**src/rtl/shift_add_multiplier.sv**
```systemverilog
// shift_add_multiplier
//   Iterative unsigned shift-and-add multiplier. Each RUN cycle adds the
//   captured multiplicand into the upper half of a right-shifting accumulator
//   with a WIDTH+1-bit add, so the carry-out becomes the new MSB.
//   Uses a start/busy/done handshake. The product register holds its value
//   until the next operation completes.
//
//   Optional build macro: SHIFT_ADD_EARLY_TERM_EN. When it is defined, RUN
//   ends early as soon as the remaining multiplier bits are all zero. The
//   product is the same in both builds.
//
// Parameters
//   WIDTH         operand width (>= 2); the product is 2*WIDTH bits
// Ports
//   clk           rising-edge clock
//   rst           asynchronous active-high reset
//   start         request; sampled only in IDLE
//   multiplicand  operand A, captured when start is accepted
//   multiplier    operand B, captured when start is accepted
//   product       registered A*B, held between operations
//   busy          high while in RUN
//   done          one-cycle pulse in DONE; product is valid from that cycle
module shift_add_multiplier #(
    parameter int unsigned WIDTH = 4
) (
    input  logic                   clk,
    input  logic                   rst,
    input  logic                   start,
    input  logic [WIDTH-1:0]       multiplicand,
    input  logic [WIDTH-1:0]       multiplier,
    output logic [2*WIDTH-1:0]     product,
    output logic                   busy,
    output logic                   done
);

    localparam int unsigned CW = $clog2(WIDTH + 1);

    typedef enum logic [1:0] {IDLE, RUN, DONE} state_t;

    state_t               state;
    state_t               state_nxt;
    logic [WIDTH-1:0]     mcand;
    logic [2*WIDTH-1:0]   acc;
    logic [2*WIDTH-1:0]   acc_upd;
    logic [CW-1:0]        count;
    logic [WIDTH:0]       sum;
    logic                 finish;
    logic [2*WIDTH-1:0]   result;

    // One partial-product step; the carry of the add shifts into the MSB.
    always_comb begin
        sum     = {1'b0, acc[2*WIDTH-1:WIDTH]} + {1'b0, (acc[0] ? mcand : '0)};
        acc_upd = {sum, acc[WIDTH-1:1]};
    end

`ifdef SHIFT_ADD_EARLY_TERM_EN
    logic [WIDTH-1:0] rem_mask;

    // After this step, the low count-1 bits of acc_upd are the multiplier
    // bits not yet consumed. The bits above them are already product bits.
    // If every remaining bit is zero, the remaining steps would only shift
    // right, so that shift is applied here in one go.
    always_comb begin
        rem_mask = (WIDTH'(1) << (count - CW'(1))) - WIDTH'(1);
        finish   = (count == CW'(1)) || ((acc_upd[WIDTH-1:0] & rem_mask) == '0);
        result   = acc_upd >> (count - CW'(1));
    end
`else
    always_comb begin
        finish = (count == CW'(1));
        result = acc_upd;
    end
`endif

    always_ff @(posedge clk or posedge rst) begin
        if (rst) state <= IDLE;
        else     state <= state_nxt;
    end

    always_comb begin
        state_nxt = state;
        unique case (state)
            IDLE:    if (start)  state_nxt = RUN;
            RUN:     if (finish) state_nxt = DONE;
            DONE:    state_nxt = IDLE;
            default: state_nxt = IDLE;
        endcase
    end

    always_ff @(posedge clk or posedge rst) begin
        if (rst) begin
            mcand   <= '0;
            acc     <= '0;
            count   <= '0;
            product <= '0;
        end else begin
            unique case (state)
                IDLE: begin
                    if (start) begin
                        mcand <= multiplicand;
                        acc   <= {{WIDTH{1'b0}}, multiplier};
                        count <= CW'(WIDTH);
                    end
                end
                RUN: begin
                    acc   <= acc_upd;
                    count <= count - CW'(1);
                    if (finish) product <= result;
                end
                default: ;
            endcase
        end
    end

    assign busy = (state == RUN);
    assign done = (state == DONE);

endmodule

```
**config.mk**
```make
export PLATFORM = asap7
export DESIGN_NAME = shift_add_multiplier
export DESIGN_NICKNAME = d
export VERILOG_FILES = /design/src/rtl/shift_add_multiplier.sv
export SDC_FILE = /design/constraint.sdc
export NUM_CORES = 1
export LEC_CHECK = 0
export ABC_AREA = 1
export CORE_UTILIZATION = 51
export CORNER = TC
export DETAILED_ROUTE_END_ITERATION = 12
export DONT_BUFFER_PORTS = 1
export PLACE_DENSITY = 0.69
export SKIP_CTS_REPAIR_TIMING = 1
export SLEW_MARGIN = 20
export SYNTH_ARGS = -nofsm -noshare
export SYNTH_HDL_FRONTEND = slang
export SYNTH_SLANG_ARGS = --single-unit
```
**constraint.sdc**
```tcl
# times in ps, capacitances in fF
create_clock -name clk -period 547 [get_ports clk]
set_input_delay 27.35 -clock clk [delete_from_list [all_inputs] [get_ports clk]]
set_output_delay 27.35 -clock clk [all_outputs]
set_load 2 [all_outputs]
```
==> results of run 1 <==
-- cells in the final DEF, fill, tap and decap left out, drive strengths merged, types with 3 or more instances in the layout --
| cell | instances |
|---|---|
| AND3 | 11 |
| AO21 | 13 |
| AOI21 | 4 |
| BUF | 18 |
| DFFASRHQN | 25 |
| INV | 22 |
| NAND2 | 6 |
| NOR2 | 11 |
| OAI21 | 9 |
| OR2 | 3 |
| OR3 | 4 |
| TIEHI | 25 |
| XOR2 | 3 |
-- power by group --
part	leakage, uW	total, uW	internal (uW)	switching [uW]
combinational	0.00875	132	60.3	72.2
clock	0.000512	29.7	13.4	16.4
sequential	0.00420	110	86.0	23.5
-- cells in the mapped netlist (all sizes together) --
master and number:
DFFASRHQN 25, NAND2 6, AND3 11, AOI21 4, NOR2 11, AND2 2, FA 1, AO32 1
AO21 13, OAI21 9, AO221 2, OR2 3, TIEHI 1, OA21 1, OA211 1, XOR2 3
OAI22 2, OR3 4, INV 22, NOR3 2, BUF 4
-- through the flow --
step,hold WS [ps],area [um2],setup slack [ps],total power (uW),cells
2_1_floorplan,35.25,20.24,307.1,227.7,152
3_3_place_gp,35.37,20.95,278.0,232.7,192
3_5_place_dp,35.52,20.95,272.5,234.4,192
4_1_cts,-28.15,21.37,265.5,263.1,196
5_1_grt,1.331,22.39,254.1,282.6,210
6_report,3.351,22.39,264.9,271.7,210
-- cell families after synthesis --
group,after synthesis
XOR/XNOR,3
adder cells (fa/ha/maj),1
other,1
AO/OA/AOI/OAI,33
AND/OR/NAND/NOR,39
flip-flops,25
buffers and inverters,26
-- critical path, delay by kind of cell (launching register included) --
family          cells  cell delay, ps
fa+ha+maj           1              53
flops               1             105
simple gates        2              71
buf+inv             1              21
compound gates      1              16
-- routing by layer --
layer	vias up	wire length [um]	track usage [%]
M1	464	-	-
M2	686	133	14.43
M3	46	146	10.60
M4	14	19	2.185
M5	0	10	1.638
M6	0	0	0
M7	-	0	0
-- state kept, by name (all words and copies together), names as in the netlist --
name and cells:
count 3, state 2, acc 8, product 8, mcand 4
-- worst max-delay path by stage --
stage	from	endpoint	slack [ps]	cells past startpoint
floorplan	acc[0]$_DFFE_PP0P_	acc[7]$_DFFE_PP0P_	307	7
global placement	acc[0]$_DFFE_PP0P_	product[4]$_DFFE_PP0P_	278	5
detailed placement	acc[0]$_DFFE_PP0P_	product[4]$_DFFE_PP0P_	273	5
CTS	acc[0]$_DFFE_PP0P_	product[4]$_DFFE_PP0P_	265	5
global route	acc[0]$_DFFE_PP0P_	product[4]$_DFFE_PP0P_	254	5
finish	acc[0]$_DFFE_PP0P_	product[4]$_DFFE_PP0P_	265	5
-- cell type report --
type	count	area (um2)	area share (%)
flip-flops and latches	25	9.477	42.32
multi-input cells	76	7.946	35.48
well taps	44	1.283	5.729
inverters	22	1.152	5.143
tie cells	25	1.094	4.883
repair buffers	14	1.021	4.557
clock buffers	4	0.4228	1.888
==> impl_metrics.ini, run 1 <==
[outcome]
outcome = completed

[worst_hold_path]
min_path_type = input port to flop
hold_end = acc[2]$_DFFE_PP0P_
hold_path_depth = 3
min_from = multiplier[2]

[timing]
clock_skew_ps = 5.021
tns_ps = 0
period_share_pct = 51.57
hold_viol = 0
setup_viol = 0
worstMarginPinSlew_ps = 212.5
fin_crit_ps = 282.1
max_clock_freq_mhz = 3545
timing.slew.headroom_pct = 33.58
final_max_slew_viol_count = 0
grt_setup_unrepaired = no

[final_layout]
drive_gt1_share_pct = 20.48
post-route-util_pct = 61.79
antenna_cells = 0
fill_cells = 205
nNetsFinal = 179
area_growth_syn_to_layout_pct = 16.72

[floorplan]
initial_core_util_pct = 52.94
row_count = 22
die_h_um = 8.133
die-area_um2 = 66.15
ios = 21
fp.dieW_um = 8.133
fp.coreArea_um2 = 36.25

[synth]
ys_ff_latch = 25
synth_cell_types = 30
yosysTopAreaCell = DFFASRHQNx1
synth_fa_ha_area_share_pct = 1.064
ys_warn_count = 1
syn_avg_cell_area_um2 = 0.1499
yosysSeqAreaShare_pct = 49.39
synth-simple-area-share_pct = 19.15
synth_xor_area_share_pct = 2.508
synth_compound_area_share_pct = 18.69
yosys.area.top_type_share_pct = 49.39
synth_area_um2 = 19.19
synthTopCellsByArea = DFFASRHQNx1 (49%), AO21x1 (5.5%), OAI21x1 (5.5%)
synth_comb_area_leader = simple AND/OR/NAND/NOR gates
synth_cells = 128

[pwr]
p_per_area_nw_per_um2 = 12130
p_leak_uw = 0.01346
irDropWorstVdd_uv = 3123

[critical_path]
slowest_delay_ps = 105
reg2reg_depth = 5
critPathSlowestCell = DFFASRHQNx1
cp_cell_sequence = NOR3x1 > INVx2 > FAx1 > AND3x1 > AO21x1
crit_fanout = 10
crit_type = flop to flop
endpoint_kind = flop
cp.arrival_ps = 317
ff2ff_setup_slack_ps = 265
required_ps = 582
start_kind = flop
regToRegStartpoint = acc[0]$_DFFE_PP0P_
reg2reg_to = product[4]$_DFFE_PP0P_

[grt]
grt-ovfl-total = 0
grt_pass1_vias = 1117
grt_start_max_net_pins = 26
grt_pass1_wl_um = 501
groute.usage.overall_pct = 5.862

[cts]
clkSlewWorstSetupHoldPaths_ps = 43
numCtsBuffers = 3
clockBufferDepth = 2
clk_latency_ps = 50
htree_levels = 1
cts_sinks = 25
clockRootBuffer = BUFx2
cts_tree = built

[drt]
vias = 1210
wl_per_cell_um = 1.476
wirelength_um = 310
drc = 0
vias_per_cell = 5.762
drtAntennaViolNets = 0
firstDrtPassIters = 4
drtIter0Drc = 39

[place]
place_hpwl_um = 222.3
gp_congestion = 0.4799
io_buffers = 0

[flow_run]
maxCapViolCount = 0
No activity file was read; power rests on OpenSTA's default activity.
==> run 2, diff against run 1 <==
clock period = 270 ps   (was 547 ps; I/O delays follow)
==> run 2 against run 1 <==
Die area is the same. First-iteration DRC count is 69% lower. Largest cell class unchanged. Core utilization increased by 3.9 points. Largest power group unchanged.
==> impl_metrics.ini, run 2 (synthesis gave the netlist of run 1 again) <==
[timing]
max_clock_freq_mhz = 3992
clock_skew_ps = 5.145
period_share_pct = 92.79
tns_ps = 0
grt_setup_unrepaired = no
hold_viol = 0
setup_ws_ps = 19.47
setup_viol = 0
final_max_slew_viol_count = 0
worstMarginPinSlew_ps = 212.3
fin_crit_ps = 250.5
timing.slew.headroom_pct = 33.65

[cts]
clockRootBuffer = BUFx2
cts_sinks = 25
cts_tree = built
clkSlewWorstSetupHoldPaths_ps = 43
clockBufferDepth = 2
htree_levels = 1
numCtsBuffers = 3
clk_latency_ps = 51

[place]
place_hpwl_um = 244.8
io_buffers = 0
pre_cts_slack_ps = 25.14
gp_congestion = 0.4753

[drt]
drtAntennaViolNets = 0
wl_per_cell_um = 1.447
vias_per_cell = 5.741
firstDrtPassIters = 2
drtIter0Drc = 12
vias = 1309
wirelength_um = 330
drc = 0

[floorplan]
row_count = 22
fp.dieW_um = 8.133
die-area_um2 = 66.15
initial_core_util_pct = 52.94
fp.coreArea_um2 = 36.25
ios = 21
die_h_um = 8.133

[critical_path]
ff2ff_setup_slack_ps = 19
required_ps = 306
start_kind = flop
endpoint_kind = flop
cp.arrival_ps = 286
crit_fanout = 5
crit_type = flop to flop

[grt]
groute.usage.overall_pct = 6.379
grt_pass1_vias = 1207
grt_pass1_wl_um = 542
grt-ovfl-total = 0
grt_start_max_net_pins = 26

[final_layout]
reg_top3 = acc: 8 flops, product: 8 flops, mcand: 4 flops
drive_gt1_share_pct = 28.26
final_common_cell = BUFx2
nNetsFinal = 197
final_cell_mix = BUFx2 (28), DFFASRHQNx1 (25), TIEHIx1 (25), INVx1 (18), AO21x1 (12)
area_growth_syn_to_layout_pct = 24.09
antenna_cells = 0

[flow_run]
maxCapViolCount = 0

[pwr]
p_leak_uw = 0.01513
irDropWorstVdd_uv = 7167
p_per_area_nw_per_um2 = 24540

[worst_hold_path]
min_path_type = input port to flop

[outcome]
outcome = completed
==> run 2: changes by cell type in the layout (fill, tap and decap cells not counted) <==
cell and delta:
BUFx2 +11, BUFx3 +7
==> run 2: critical path, cell delays in order, from the launching register on <==
cell	delay [ps]
DFFASRHQNx1	83
NOR3x1	31
INVx2	19
FAx1	54
AND3x1	33
AO21x1	17
==> run 2: path summary, 6_finish.rpt <==
path	startpoint	endpoint	cells after the start
min in group asynchronous	rst	product[6]$_DFFE_PP0P_	2
setup reg to reg	acc[0]$_DFFE_PP0P_	product[4]$_DFFE_PP0P_	5
hold / removal	start	state[0]$_DFFE_PP0P_	2
max in group asynchronous	rst	acc[0]$_DFFE_PP0P_	2
hold reg to reg	count[1]$_DFFE_PP0P_	count[1]$_DFFE_PP0P_	1
setup / recovery	acc[0]$_DFFE_PP0P_	product[4]$_DFFE_PP0P_	5
==> run 2: power by group <==
group	total (uW)	switching, uW	internal, uW
logic	310	162	148
clock network	60.2	33.1	27.0
registers	214	40.1	174
total	584	235	349
==> run 2: layer usage <==
layer  vias to the layer above  GRT usage (%)  wire length, um
M2                         737          13.87              123
M5                           0          2.294               10
M4                          12          2.871               28
M3                          60          12.33              167
M1                         500              -                -
M6                           0              0                0
M7                           -              0                0
==> run 2: final cells by class <==
cell class / count / area, um2
tap: 44 / 1.283
multi-input combinational: 76 / 7.946
timing repair buffer: 32 / 2.435
sequential: 25 / 9.477
fill: 194 / 12.44
inverter: 22 / 1.152
clock buffer: 4 / 0.4228
tie: 25 / 1.094
==> run 2: stage by stage <==
stage / cell area, um2 / cells / total power (uW) / util [%] / hold WS, ps
floorplan: 20.24 / 152 / 461.4 / - / 21.40
global placement: 21.56 / 199 / 491.6 / 59.49 / 21.48
global route: 23.81 / 228 / 607.7 / 65.69 / 4.483
finish: 23.81 / 228 / 584.3 / 65.69 / 3.959
CTS: 21.99 / 203 / 555.0 / 60.66 / -41.29
detailed placement: 21.56 / 199 / 497.1 / 59.49 / 21.76
==> run 3, diff against run 2 <==
CORE_ASPECT_RATIO = 0.8   (was default)
REMOVE_ABC_BUFFERS = 1   (was default)
==> run 3 against run 2 <==
Die area is 0.24% higher. Clock power is 2% lower. Maximum frequency is 0.70% higher. Sequential cell count stayed put. Count of clock-buffer cells in the layout stayed put. Power is 1.8% lower. Core utilization is 1.8 points lower. Sequential share of layout area is 0.59 points higher.
==> impl_metrics.ini, run 3 (synthesis gave the netlist of run 1 again) <==
[place]
dp.cells = 194
place_hpwl_um = 239.4
io_buffers = 0
pre_cts_slack_ps = 23.90
gp_congestion = 0.4720

[floorplan]
die-area_um2 = 66.30
fp.dieW_um = 8.857
fp.coreArea_um2 = 36.74
die_h_um = 7.486
ios = 21
initial_core_util_pct = 52.22
row_count = 20

[final_layout]
drive_gt1_share_pct = 27.07
nNetsFinal = 194
layout.cells.non_filler = 221
post-route-util_pct = 63.85
final_cell_mix = BUFx2 (26), DFFASRHQNx1 (25), TIEHIx1 (25), INVx1 (18), AO21x1 (12)
reg_top3 = acc: 8 flops, product: 8 flops, mcand: 4 flops
fill_cells = 199
final_common_cell = BUFx2
regArea_um2 = 9.477
area_growth_syn_to_layout_pct = 22.27
antenna_cells = 0
multi_input_area_um2 = 7.946

[drt]
drtAntennaViolNets = 0
wl_per_cell_um = 1.430
drc = 0
vias = 1296
wirelength_um = 316
firstDrtPassIters = 2
vias_per_cell = 5.864
drtIter0Drc = 33

[timing]
timing.slew.headroom_pct = 33.34
max_clock_freq_mhz = 4019
setup_ws_ps = 21.21
hold_viol = 0
tns_ps = 0
clock_skew_ps = 6.057
worstMarginPinSlew_ps = 213.3
grt_setup_unrepaired = no
period_share_pct = 92.15
setup_viol = 0
fin_crit_ps = 248.8
final_max_slew_viol_count = 0

[flow_run]
maxCapViolCount = 0

[critical_path]
cp.arrival_ps = 280
required_ps = 301
crit_type = flop to flop
reg2reg_depth = 5
start_kind = flop
ff2ff_setup_slack_ps = 21
endpoint_kind = flop
crit_fanout = 6

[worst_hold_path]
hold_path_depth = 3
min_path_type = input port to flop

[pwr]
irDropWorstVdd_uv = 6977
p_leak_uw = 0.01485
p_per_area_nw_per_um2 = 24450

[cts]
cts_sinks = 25
clockRootBuffer = BUFx2
cts_tree = built
numCtsBuffers = 3
clk_latency_ps = 50
htree_levels = 1
clockBufferDepth = 2
clkSlewWorstSetupHoldPaths_ps = 39

[outcome]
outcome = completed

[grt]
grt_start_max_net_pins = 26
grt-ovfl-total = 0
groute.usage.overall_pct = 6.175
grt_pass1_vias = 1115
grt_pass1_wl_um = 523
## run 3: layout make-up
class | instances | share of cell area (%)
Clock buffer | 4 | 1.802
Inverter | 22 | 4.910
Multi-Input combinational cell | 76 | 33.87
Sequential cell | 25 | 40.40
Tap cell | 40 | 4.972
Tie cell | 25 | 4.661
Timing Repair Buffer | 29 | 9.385
## run 3: stage by stage
stage | hold WS [ps] | cell area [um2] | power (uW)
after floorplan | 21.41 | 19.67 | 448.0
after global placement | 21.51 | 21.36 | 489.1
after detailed placement | 21.72 | 21.36 | 493.4
after CTS | -41.17 | 21.78 | 550.9
after global routing | 0.6153 | 23.46 | 596.6
final | 3.199 | 23.46 | 573.6
## run 3: per-layer routing
metal	vias up	GRT usage [%]	routed length [um]
M4	15	2.514	27
M1	494	-	-
M6	0	0	0
M2	721	14.26	123
M7	-	0	0
M5	0	1.995	7
M3	66	11.68	157
## run 3: worst paths after layout
| path | startpoint | to |
|---|---|---|
| worst max-delay path | acc[0]$_DFFE_PP0P_ | acc[5]$_DFFE_PP0P_ |
| worst min-delay path | start | count[0]$_DFFE_PP0P_ |
| worst max register to register | acc[0]$_DFFE_PP0P_ | acc[5]$_DFFE_PP0P_ |
| worst min register to register | count[1]$_DFFE_PP0P_ | count[1]$_DFFE_PP0P_ |
| max in group asynchronous | rst | acc[0]$_DFFE_PP0P_ |
| min in group asynchronous | rst | product[3]$_DFFE_PP0P_ |
## run 3: report_power, final
part	switching (uW)	internal (uW)	total [uW]
sequential	40.3	174	215
combinational	160	140	300
clock	32.0	27.0	59.0
total	232	342	574
## run 3: worst max-delay path, cell delays in order (launching register included)
cell	delay [ps]
DFFASRHQNx1	84
BUFx3	37
OR3x1	45
NAND2x1	20
XOR2x2	32
OAI22x1	12
